**config.mk**
```make
export PLATFORM = asap7
export DESIGN_NAME = ingress_frame_arbiter
export DESIGN_NICKNAME = d
export VERILOG_FILES = /design/src/rtl/ingress_arb_pkg.sv /design/src/rtl/rr_priority_picker.sv /design/src/rtl/ingress_frame_arbiter.sv
export SDC_FILE = /design/constraint.sdc
export NUM_CORES = 1
export LEC_CHECK = 0
export BUFFER_PORTS_ARGS = -buffer_cell BUFx2_ASAP7_75t_R
export CORE_ASPECT_RATIO = 0.8
export CORE_UTILIZATION = 35
export CORNER = TC
export DETAILED_ROUTE_END_ITERATION = 16
export GPL_ROUTABILITY_DRIVEN = 1
export GPL_TIMING_DRIVEN = 1
export PLACE_DENSITY = 0.68
export SLEW_MARGIN = 20
export SYNTH_ARGS = -nofsm -noshare
export SYNTH_HDL_FRONTEND = slang
export SYNTH_SLANG_ARGS = --single-unit
```
**constraint.sdc**
```tcl
# times in ps, capacitances in fF
create_clock -name clk -period 684 [get_ports clk]
set_clock_uncertainty 5 [all_clocks]
set_input_delay 68.4 -clock clk [delete_from_list [all_inputs] [get_ports clk]]
set_output_delay 68.4 -clock clk [all_outputs]
set_load 10 [all_outputs]
```
**src/rtl/ingress_arb_pkg.sv**
```systemverilog
// Shared types and constants for the ingress frame arbiter.
//   arb_state_e  : arbiter FSM states (IDLE, PASS, DROP)
//   TRUNC_CNT_W  : width of the saturating truncated-frame counter
package ingress_arb_pkg;

    typedef enum logic [1:0] {
        IDLE = 2'd0,
        PASS = 2'd1,
        DROP = 2'd2
    } arb_state_e;

    localparam int TRUNC_CNT_W = 16;

endpackage

```
**src/rtl/rr_priority_picker.sv**
```systemverilog
// Round-robin priority picker: purely combinational rotate-and-encode.
// Starting at index ptr and scanning ptr, ptr+1, ... (mod NUM_PORTS),
// selects the first asserted request.
//   req     : request vector, one bit per port
//   ptr     : highest-priority index this round (must be < NUM_PORTS)
//   any_req : at least one request is asserted
//   sel     : index of the selected requester (0 when any_req is low)
module rr_priority_picker #(
    parameter int NUM_PORTS = 4,
    parameter int PORT_W    = (NUM_PORTS > 1) ? $clog2(NUM_PORTS) : 1
) (
    input  logic [NUM_PORTS-1:0] req,
    input  logic [PORT_W-1:0]    ptr,
    output logic                 any_req,
    output logic [PORT_W-1:0]    sel
);

    int idx;

    // Scan from the farthest offset back to offset 0 so the nearest
    // requester after ptr is written last and wins.
    always_comb begin
        any_req = |req;
        sel     = '0;
        idx     = 0;
        for (int k = NUM_PORTS - 1; k >= 0; k--) begin
            idx = int'(ptr) + k;
            if (idx >= NUM_PORTS) begin
                idx = idx - NUM_PORTS;
            end
            if (req[idx[PORT_W-1:0]]) begin
                sel = idx[PORT_W-1:0];
            end
        end
    end

endmodule

```
**src/rtl/ingress_frame_arbiter.sv**
```systemverilog
// Frame-granular round-robin arbiter in front of the parser ingress.
// One input port is granted per frame; the grant is held until the frame's
// tlast beat is accepted. Frames longer than MAX_BEATS are cut: the beat
// numbered MAX_BEATS is forwarded with forced tlast and tuser=1, and the
// rest of the frame is swallowed.
//   s_tdata/s_tvalid/s_tlast/s_tready : NUM_PORTS slave streams
//   m_tdata/m_tvalid/m_tlast/m_tuser/m_tid/m_tready : master stream
//   busy        : a frame is being passed or dropped
//   trunc_count : saturating count of truncated frames
//
// Handshake: a beat transfers on a rising edge where tvalid and tready are
// both high; the master stream is a zero-latency combinational path from the
// granted port, so m_tready feeds s_tready[grant] directly.
module ingress_frame_arbiter
    import ingress_arb_pkg::*;
#(
    parameter int NUM_PORTS = 4,
    parameter int DATA_W    = 64,
    parameter int MAX_BEATS = 256,
    parameter int PORT_W    = (NUM_PORTS > 1) ? $clog2(NUM_PORTS) : 1
) (
    input  logic                        clk,
    input  logic                        rst,
    input  logic [NUM_PORTS*DATA_W-1:0] s_tdata,
    input  logic [NUM_PORTS-1:0]        s_tvalid,
    input  logic [NUM_PORTS-1:0]        s_tlast,
    output logic [NUM_PORTS-1:0]        s_tready,
    output logic [DATA_W-1:0]           m_tdata,
    output logic                        m_tvalid,
    output logic                        m_tlast,
    output logic                        m_tuser,
    output logic [PORT_W-1:0]           m_tid,
    input  logic                        m_tready,
    output logic                        busy,
    output logic [TRUNC_CNT_W-1:0]      trunc_count
);

    localparam int CNT_W = $clog2(MAX_BEATS + 1);

    arb_state_e             state_q;
    logic [PORT_W-1:0]      grant_q;
    logic [PORT_W-1:0]      rr_ptr_q;
    logic [PORT_W-1:0]      rr_ptr_d;
    logic [CNT_W-1:0]       beat_cnt_q;
    logic [TRUNC_CNT_W-1:0] trunc_q;
    logic [TRUNC_CNT_W-1:0] trunc_d;

    logic                   any_req;
    logic [PORT_W-1:0]      pick_sel;
    logic                   g_valid;
    logic                   g_last;
    logic                   at_limit;
    logic                   accept;

    rr_priority_picker #(
        .NUM_PORTS (NUM_PORTS),
        .PORT_W    (PORT_W)
    ) u_picker (
        .req     (s_tvalid),
        .ptr     (rr_ptr_q),
        .any_req (any_req),
        .sel     (pick_sel)
    );

    assign g_valid  = s_tvalid[grant_q];
    assign g_last   = s_tlast[grant_q];
    // beat_cnt counts beats already accepted, so the beat now on the bus is
    // number MAX_BEATS when MAX_BEATS-1 have gone before it.
    assign at_limit = (beat_cnt_q == CNT_W'(MAX_BEATS - 1));
    assign accept   = (state_q == PASS) && g_valid && m_tready;

    // Next round starts just after the port that finished its frame.
    always_comb begin
        rr_ptr_d = '0;
        if (NUM_PORTS > 1 && grant_q != PORT_W'(NUM_PORTS - 1)) begin
            rr_ptr_d = grant_q + 1'b1;
        end
    end

    assign trunc_d = (&trunc_q) ? trunc_q : trunc_q + 1'b1;

    always_comb begin
        s_tready = '0;
        if (state_q == PASS) begin
            s_tready[grant_q] = m_tready;
        end else if (state_q == DROP) begin
            s_tready[grant_q] = 1'b1;
        end
    end

    assign m_tvalid    = (state_q == PASS) && g_valid;
    assign m_tlast     = m_tvalid && (g_last || at_limit);
    assign m_tuser     = m_tvalid && !g_last && at_limit;
    assign m_tdata     = s_tdata[grant_q*DATA_W +: DATA_W];
    assign m_tid       = grant_q;
    assign busy        = (state_q != IDLE);
    assign trunc_count = trunc_q;

    always_ff @(posedge clk or posedge rst) begin
        if (rst) begin
            state_q    <= IDLE;
            grant_q    <= '0;
            rr_ptr_q   <= '0;
            beat_cnt_q <= '0;
            trunc_q    <= '0;
        end else begin
            case (state_q)
                IDLE: begin
                    if (any_req) begin
                        grant_q    <= pick_sel;
                        beat_cnt_q <= '0;
                        state_q    <= PASS;
                    end
                end
                PASS: begin
                    if (accept) begin
                        beat_cnt_q <= beat_cnt_q + 1'b1;
                        if (g_last) begin
                            state_q  <= IDLE;
                            rr_ptr_q <= rr_ptr_d;
                        end else if (at_limit) begin
                            trunc_q <= trunc_d;
                            state_q <= DROP;
                        end
                    end
                end
                DROP: begin
                    if (g_valid && g_last) begin
                        state_q  <= IDLE;
                        rr_ptr_q <= rr_ptr_d;
                    end
                end
                default: state_q <= IDLE;
            endcase
        end
    end

endmodule
```
==> results of run 1 <==
## where the power goes
| part | internal, W | total [W] | switching [W] |
|---|---|---|---|
| clock | 0.0000247 | 0.0000441 | 0.0000193 |
| sequential | 0.0000560 | 0.0000683 | 0.0000123 |
| combinational | 0.000360 | 0.000905 | 0.000545 |
| total | 0.000440 | 0.00102 | 0.000577 |
## placed cells by master (no fill, tap or decap)
master / instances
INVx2: 1
AND3x1: 8
OR5x1: 3
AND4x1: 2
AND2x2: 134
NAND2x1: 7
AO32x1: 1
BUFx2: 356
AO21x1: 139
XNOR2x2: 1
INVx1: 39
NOR2x1: 5
DFFASRHQNx1: 31
BUFx8: 1
OA21x2: 74
AND4x2: 9
INVx3: 2
AO22x1: 1
TIEHIx1: 31
OA31x2: 1
XOR2x2: 1
OR4x1: 10
BUFx10: 1
NOR3x1: 4
AND3x2: 1
OR2x2: 68
BUFx4: 5
BUFx6f: 2
OR3x1: 15
OA211x2: 5
AO221x1: 1
XNOR2x1: 12
AOI21x1: 9
NAND3x1: 1
BUFx3: 3
AND5x1: 2
OAI21x1: 7
## sequential cells by signal, summed over array words and instances, names as in the netlist
| name | flops |
|---|---|
| trunc_count | 16 |
| beat_cnt_q | 9 |
| m_tid | 2 |
| rr_ptr_q | 2 |
| state_q | 2 |
## kinds of logic (layout without fill, tap and decap cells)
group	count (synthesis)	count (layout)
simple gates	269	269
compound gates	238	238
buf+inv	94	410
flops	31	31
xor+xnor	14	14
other cells	1	31
## final timing paths
path                                from              end  slack (ps)  cells after the start
min in group clk           beat_cnt_q[3]    beat_cnt_q[3]          53                      1
setup / recovery                m_tid[0]      m_tdata[54]         213                      4
max in group asynchronous            rst  trunc_count[11]         606                      3
hold / removal                       rst    beat_cnt_q[1]          40                      3
hold reg to reg            beat_cnt_q[3]    beat_cnt_q[3]          53                      1
setup reg to reg                m_tid[0]  trunc_count[13]         290                      5
## worst max-delay path, delay by kind of cell (launching register included)
family                 cells  cell delay [ps]
buffers and inverters      3              161
DFF                        1              106
AOI/OAI and AO/OA          1               49
## area by class of cell
cell class                      count  area share, %
Clock buffer                        7          0.939
Clock inverter                      1         0.0770
Inverter                           41           1.94
Multi-Input combinational cell    521           52.5
Sequential cell                    31           12.4
Tap cell                           90           2.77
Tie cell                           31           1.43
Timing Repair Buffer              361           28.0
## routing by layer
metal | up-vias | global-route usage (%)
M1 | 2825 | -
M2 | 3464 | 20.9
M3 | 607 | 17.8
M4 | 223 | 7.94
M5 | 4 | 7.82
M6 | 4 | 0.357
M7 | - | 0
## through the flow
step	util, %	hold slack, ps	instance area [um2]	power (W)
2_1_floorplan	-	51.1	68.6	0.000844
5_1_grt	50.5	42.4	94.7	0.00105
3_5_place_dp	50.0	53.4	93.8	0.000977
3_3_place_gp	50.0	53.3	93.8	0.000976
6_report	50.5	40.0	94.7	0.00102
4_1_cts	50.5	41.8	94.7	0.00102
==> results.ini, run 1 <==
[run_status]
outcome = complete, no violations

[logic_synthesis]
avgSynthCellArea_um2 = 0.104
synth_compound_area_share_pct = 33.8
yosysMostFrequentCell = AO21x1
yosysTopAreaCell = AO21x1
netlist_instances = 647
yosysSeqAreaShare_pct = 17.5
syn-cell-area_um2 = 67.3
synth_commonest_cells = AO21x1 (139), AND2x2 (134), OA21x2 (74), OR2x2 (68), BUFx2 (51)
ys_ff_latch = 31
yosys.area_share.simple_pct = 36.4
synth_xor_xnor_area_share_pct = 3.60
synth_adder_area_share_pct = 0
ys_warn_count = 1
synth_top_area_share_pct = 18.1
synth_async_sr_flop_share_pct = 100
synth_comb_area_leader = simple AND/OR/NAND/NOR gates
synthTopCellsByArea = AO21x1 (18%), DFFASRHQNx1 (17%), AND2x2 (17%)
synth.distinct_cells = 31
synth_ff_type = DFFASRHQNx1

[clock_tree]
cts_buffer_depth = 2
cts_num_sinks = 31
htree_levels = 2
clk_pin_slew_ps = 21
cts_setup_buffers = 0
insertion_delay_ps = 55
cts-resized-gates = 0
cts_root_buf = BUFx4
cts_buffers = 5
cts_hold_buffers = 0
cts_tree = built

[floorplan]
die_w_um = 17.5
dieArea_um2 = 252
fp.dieH_um = 14.4
start_util_pct = 35.9
rows = 45
core_area_um2 = 188
io_pins = 357

[finish]
drive_gt1_share_pct = 67.0
antenna_cells = 0
ff_latch_area_um2 = 11.8
final_cell_count_no_fill = 1083
nFillCells = 1086
multi_input_area_um2 = 49.7
nets = 1259
area_growth_pct = 40.8

[sta]
min_period_ps = 471
finalSetupTns_ps = 0
timing.fmax_mhz = 2120
rsz0062_at_grt = false
hold_viol = 0
setup_ws_ps = 213
setup_violations = 0
drv_slew = 0
worstMarginPinSlew_ps = 225
max-slew-margin-rel_pct = 29.5
final.period_utilization_pct = 68.9

[critical_path]
critPathLaunchType = flip-flop
worstSetupEndpointType = output pin
critPathKind = reg2out
critPathArrivalTime_ps = 398
critical_path_required_ps = 611
crit_chain = INVx2, BUFx3, OA21x2, BUFx2
slowest_delay_ps = 106
cp_slowest_cell = DFFASRHQNx1
critPathMaxFanout = 60

[routing]
antenna_left = 0
dr.pass1.iters = 3
drc = 0
via_count = 7127
drt_iter0_markers = 157
m3_length_um = 914
wl_um = 2370
post_drt_wl_per_cell_um = 2.19
wl_m4_um = 425
m2_length_um = 732
viasPerCell = 6.58

[placed_design]
dp.cells = 1075
dpl.hpwl_um = 1930
pre_cts_ws_ps = 282
io_buffers = 356
gp_congestion = 0.614

[grt]
grt_pass1_wl_um = 3490
grtUsageTotal_pct = 10.9
grt_max_degree = 141
grt_remaining_overflow = 0
grt_pass1_vias = 6674

[power_and_ir_drop]
leakagePower_nw = 81.5
p_per_area_nw_per_um2 = 10700
peakVddDrop_uv = 3350

[run]
cap_viol_max_count = 0

[worst_hold_path]
hold_path.class = in2async

Power figures use the tool's default switching activity.
==> run 2: changes to the inputs <==
- PLACE_DENSITY: 0.68 -> 0.71
- clock period: 684 -> 420 ps (I/O delays scaled with it)
==> results.ini, run 2 (synthesis results as in run 1) <==
[clock_tree]
cts_hold_buffers = 0  ; unchanged
htree_levels = 2  ; unchanged
cts_setup_buffers = 0  ; unchanged
cts_num_sinks = 31  ; unchanged
cts_root_buf = BUFx4
cts_tree = built
clk_pin_slew_ps = 21  ; about the same
cts_buffers = 5  ; unchanged
cts_buffer_depth = 2  ; unchanged
cts-resized-gates = 0  ; unchanged
insertion_delay_ps = 55  ; about the same

[critical_path]
crit_chain = BUFx6f, AND2x2, AO21x1, OR2x2, OA21x2, BUFx2
reg2reg_depth = 5  ; unchanged
slowest_delay_ps = 79  ; -27 ps
worst_r2r_endpoint = trunc_count[9]
reg2reg_slack_ps = 64  ; -226 ps
critPathArrivalTime_ps = 365  ; -33 ps
critPathMaxFanout = 94  ; +57%
worstSetupEndpointType = output pin
cp_slowest_cell = DFFASRHQNx1
critPathLaunchType = flip-flop
critical_path_required_ps = 373  ; -238 ps
crit_family = flip-flops
critPathKind = reg2out
crit_buf_inv = 2  ; -1
cp_num_cells = 6  ; +2
reg2reg_from = trunc_count[3]

[placed_design]
io_buffers = 356  ; unchanged
gp_congestion = 0.623  ; +1.6%
pre_cts_ws_ps = 62.8  ; -219 ps
dp.cells = 1079  ; +0.37%
dpl.hpwl_um = 1900  ; -1.3%

[sta]
hold_viol = 0  ; unchanged
min_period_ps = 412
drv_slew = 0  ; unchanged
rsz0062_at_grt = false
setup_violations = 0  ; unchanged
finalSetupTns_ps = 0  ; unchanged
max-slew-margin-rel_pct = 31.1  ; +1.6 points
timing.fmax_mhz = 2430
final.period_utilization_pct = 98.0
worstMarginPinSlew_ps = 220  ; -5.12 ps
setup_ws_ps = 8.26  ; -205 ps

[routing]
antenna_left = 0  ; unchanged
dr.pass1.iters = 4  ; +1
via_count = 7060  ; -0.94%
drc = 0  ; unchanged
wl_um = 2330  ; -2.0%
post_drt_wl_per_cell_um = 2.14  ; -2.3%
m2_length_um = 705  ; -3.7%
drt_iter0_markers = 208  ; +32%
viasPerCell = 6.49  ; -1.3%
wl_m4_um = 455  ; +7.1%
m3_length_um = 882  ; -3.5%

[finish]
drive_gt1_share_pct = 67.1  ; +0.13 points
nets = 1263  ; +0.32%
final_cell_mix = BUFx2 (356), AO21x1 (139), AND2x2 (134)
antenna_cells = 0  ; unchanged
final_cell_count_no_fill = 1087  ; +0.37%
layout_commonest_cell = BUFx2
largest_reg_flops = 16  ; unchanged
area_growth_pct = 41.6

[grt]
grt_remaining_overflow = 0  ; unchanged
grt_max_degree = 95  ; -33%
grt_pass1_wl_um = 3490  ; about the same
grt_pass1_vias = 6610  ; -0.96%
grtUsageTotal_pct = 10.8  ; -0.10 points

[floorplan]
die_w_um = 17.5  ; unchanged
start_util_pct = 35.9  ; unchanged
dieArea_um2 = 252  ; unchanged
rows = 45  ; unchanged
core_area_um2 = 188  ; unchanged
io_pins = 357  ; unchanged
fp.dieH_um = 14.4  ; unchanged

[power_and_ir_drop]
switching_power_w = 0.000938  ; +63%
p_per_area_nw_per_um2 = 17400  ; +62%
leakagePower_nw = 82.4  ; +1.1%
clkPwrFrac_pct = 4.4  ; about the same
peakVddDrop_uv = 5480  ; +64%
seq_power_share_pct = 6.5  ; -0.2 points
p_sw_share_pct = 56.5  ; -0.26 points
p_comb_share_pct = 89.1  ; about the same
internal-power_w = 0.000723  ; +64%

[run]
cap_viol_max_count = 0  ; unchanged

[run_status]
outcome = complete, no violations

[worst_hold_path]
hold_path.class = in2async

==> run 2: cell count changes in the layout (fill, tap and decap cells not counted) <==
cell | before | now
BUFx10 | 1 | 2
BUFx3 | 3 | 5
BUFx6f | 2 | 3
==> run 2: through the flow <==
stage / power [W] / hold WS [ps] / util, % / cell area (um2)
finish: 0.00166 / 9.26 / 50.8 / 95.3
floorplan: 0.00137 / 51.1 / - / 68.6
CTS: 0.00167 / 13.4 / 50.8 / 95.3
global placement: 0.00159 / 52.9 / 50.2 / 94.3
detailed placement: 0.00160 / 53.6 / 50.2 / 94.3
global route: 0.00171 / 13.5 / 50.8 / 95.3
==> run 2: worst register-to-register path: stages, from the launching register on <==
cell         delay, ps
DFFASRHQNx1         76
OR5x1               69
OR5x1               56
OR4x1               72
AND4x1              35
XNOR2x2             29
==> run 2: power groups by stage <==
stage | clock network, W | registers, W | logic [W]
2_1_floorplan | 0 | 0.000105 | 0.00127
3_3_place_gp | 0 | 0.000110 | 0.00148
3_5_place_dp | 0 | 0.000110 | 0.00149
4_1_cts | 0.0000730 | 0.000108 | 0.00149
5_1_grt | 0.0000764 | 0.000110 | 0.00153
6_report | 0.0000723 | 0.000108 | 0.00148
==> run 2: how the worst max path moves through the flow <==
stage / from / to / slack (ps)
after floorplan: trunc_count[3] / trunc_count[4] / 73
after CTS: m_tid[1] / m_tuser / 17
after detailed placement: m_tid[1] / trunc_count[13] / 63
after global routing: m_tid[0] / m_tdata[55] / 5
final: m_tid[1] / m_tdata[51] / 8
after global placement: trunc_count[3] / trunc_count[2] / 66
==> run 2: final cells by class <==
cell class                      instances  area, um2
Multi-Input combinational cell        521       49.7
Clock inverter                          1     0.0729
Tap cell                               90       2.62
Sequential cell                        31       11.8
Tie cell                               31       1.36
Inverter                               41       1.84
Timing Repair Buffer                  365       27.0
Fill cell                            1098       92.4
Clock buffer                            7      0.889
==> run 2: layer usage <==
layer  up-vias  part of all wire (%)  GRT usage [%]
M5           0                    12           7.43
M7           -                     0              0
M3         583                    38           17.3
M4         222                    20           8.57
M2        3427                    30           21.0
M6           0                     0              0
M1        2828                     -              -
==> run 3: changes to the inputs <==
- ABC_AREA: not set -> 1
- PLACE_DENSITY: 0.71 -> 0.73
- clock period: 420 -> 370 ps (I/O delays scaled with it)
==> results.ini, run 3 <==
[run_status]
outcome = complete, no violations

[power_and_ir_drop]
peakVddDrop_uv = 11000  ; +100%
p_per_area_nw_per_um2 = 19700  ; +13%
clkPwrFrac_pct = 4.4  ; about the same
seq_power_share_pct = 6.1  ; -0.4 points
p_comb_share_pct = 89.5  ; +0.4 points
p_sw_share_pct = 63.7  ; +7.3 points
internal-power_w = 0.000641  ; -11%
leakagePower_nw = 68.8  ; -17%
switching_power_w = 0.00113  ; +20%

[sta]
holdWs_ps = 9.08  ; -0.181 ps
worstMarginPinSlew_ps = 104  ; -116 ps
finalSetupTns_ps = 0  ; unchanged
drv_slew = 0  ; unchanged
min_period_ps = 363
max-slew-margin-rel_pct = 67.5  ; +36 points
hold_viol = 0  ; unchanged
final.period_utilization_pct = 98.0
timing.fmax_mhz = 2760
setup_violations = 0  ; unchanged

[floorplan]
start_util_pct = 35.9  ; +0.070 points
dieArea_um2 = 224  ; -11%
io_pins = 357  ; unchanged
fp.dieH_um = 13.6  ; -5.7%
core_area_um2 = 164  ; -13%
rows = 42  ; -6.7%
die_w_um = 16.5  ; -5.8%

[clock_tree]
cts_root_buf = BUFx4
insertion_delay_ps = 54  ; about the same
htree_levels = 2  ; unchanged
cts_num_sinks = 31  ; unchanged
cts_hold_buffers = 0  ; unchanged
cts_buffers = 5  ; unchanged
cts_tree = built
cts_buffer_depth = 2  ; unchanged
clk_pin_slew_ps = 20  ; about the same

[critical_path]
reg2reg_depth = 9  ; +4
critPathKind = reg2out
critPathMaxFanout = 4  ; -96%
critPathLaunchType = flip-flop
reg2reg_from = m_tid[0]
critical_path_required_ps = 328  ; -45 ps
critPathArrivalTime_ps = 321  ; -44 ps
reg2reg_slack_ps = 43  ; -21 ps
slowest_delay_ps = 72  ; -7 ps
worstSetupEndpointType = output pin
cp_slowest_cell = DFFASRHQNx1
crit_chain = NOR2x2, NAND2x2, NOR2x2, NAND3x2, NOR2x1, AND2x2, AND3x1, BUFx4f
worst_path_most_repeated_cell = NOR2x2
worst_r2r_endpoint = trunc_count[13]

[routing]
drt_iter0_markers = 220  ; +5.8%
post_drt_wl_per_cell_um = 2.63  ; +23%
viasPerCell = 7.19  ; +11%
drc = 0  ; unchanged
wl_um = 2450  ; +5.2%
dr.pass1.iters = 6  ; +2
via_count = 6686  ; -5.3%
antenna_left = 0  ; unchanged

[finish]
ff_latch_area_um2 = 11.8  ; unchanged
largest_reg_flops = 16  ; unchanged
drive_gt1_share_pct = 55.3  ; -12 points
antenna_cells = 0  ; unchanged
nets = 1113  ; -12%
area_growth_pct = 52.5
layout_commonest_cell = BUFx2
multi_input_area_um2 = 41.2  ; -17%
final_cell_mix = BUFx2 (347), AO22x1 (64), AO221x1 (64)
postLayoutCoreUtil_pct = 54.8  ; +4.0 points
nFillCells = 877  ; -20%
final_cell_count_no_fill = 930  ; -14%

[logic_synthesis]
netlist_instances = 460  ; -29%
yosysTopAreaCell = DFFASRHQNx1
synth_ff_type = DFFASRHQNx1
syn-cell-area_um2 = 58.7  ; -13%
ys_warn_count = 1  ; unchanged
synth.distinct_cells = 34  ; +9.7%
synth_async_sr_flop_share_pct = 100  ; unchanged
avgSynthCellArea_um2 = 0.128  ; +23%
synth_commonest_cells = AO221x1 (64), AO22x1 (64), OAI21x1 (44), NOR2x1 (40), INVx1 (38)
synthTopCellsByArea = DFFASRHQNx1 (20%), AO221x1 (16%), AO22x1 (14%)
yosysSeqAreaShare_pct = 20.0  ; +2.5 points
synth_top_area_share_pct = 20.0  ; +1.9 points
ys_ff_latch = 31  ; unchanged

[grt]
grt_remaining_overflow = 0  ; unchanged
grt_max_degree = 54  ; -43%
grt_pass1_vias = 6155  ; -6.9%
grt_pass1_wl_um = 3400  ; -2.6%
grtUsageTotal_pct = 12.3  ; +1.5 points

[run]
cap_viol_max_count = 0  ; unchanged

[placed_design]
io_buffers = 356  ; unchanged
gp_congestion = 0.645  ; +3.5%
dpl.hpwl_um = 2030  ; +6.8%
dp.cells = 907  ; -16%

[worst_hold_path]
hold_path.class = in2async

[run 3: logic make-up after synthesis]
kind of cell / count (synthesis) / synth area share, %
compound gates: 207 / 45.2
xor+xnor: 15 / 4.10
buf+inv: 89 / 9.95
flops: 31 / 20.0
other cells: 1 / 0.0745
simple gates: 117 / 20.6
[run 3: power by group through the flow]
stage / sequential, W / clock, W / combinational [W]
final: 0.000107 / 0.0000781 / 0.00158
after global placement: 0.000114 / 0 / 0.00151
after floorplan: 0.000108 / 0 / 0.00122
after detailed placement: 0.000114 / 0 / 0.00151
after global routing: 0.000108 / 0.0000817 / 0.00163
after CTS: 0.000109 / 0.0000787 / 0.00155
[run 3: cell type report]
type	instances	share of cell area, %
clock buffers	7	0.993
well taps	84	2.73
repair buffers	384	32.5
multi-input cells	339	46.0
tie cells	31	1.51
inverters	54	3.09
flip-flops and latches	31	13.1
[run 3: worst max-delay path: cells and delay by family (launching register included)]
| family | cells | cell delay, ps |
|---|---|---|
| flip-flops | 1 | 72 |
| AND/OR/NAND/NOR | 7 | 163 |
| buffers and inverters | 1 | 28 |
[run 3: routing by layer]
layer / track usage, % / vias up / wire length (um)
M6: 0 / 2 / 0
M4: 5.73 / 248 / 401
M7: 0 / - / 2
M5: 8.27 / 2 / 324
M2: 24.7 / 3344 / 717
M3: 22.2 / 646 / 999
M1: - / 2444 / -
[run 3: per-stage QoR]
stage / instance area, um2 / power (W) / setup slack, ps
final: 89.6 / 0.00177 / 7.26
after global routing: 89.6 / 0.00182 / -1.72
after CTS: 88.4 / 0.00174 / 1.36
after detailed placement: 86.5 / 0.00163 / 28.8
after global placement: 86.5 / 0.00162 / 31.1
after floorplan: 60.1 / 0.00133 / 23.4
[run 3: timing repair]
action,in CTS,in global routing
endpoints found under the setup margin,66,66
setup buffers,4,9
pin swaps,1,4
cloned,2,1
resized for setup,24,11
[run 3: how the worst max path moves through the flow]
stage | from | endpoint | cells after the start
floorplan | m_tid[0] | m_tuser | 6
global placement | m_tid[0] | m_tdata[63] | 7
detailed placement | m_tid[0] | m_tdata[63] | 7
CTS | m_tid[0] | m_tdata[63] | 7
global route | beat_cnt_q[1] | m_tuser | 8
finish | beat_cnt_q[1] | m_tuser | 8
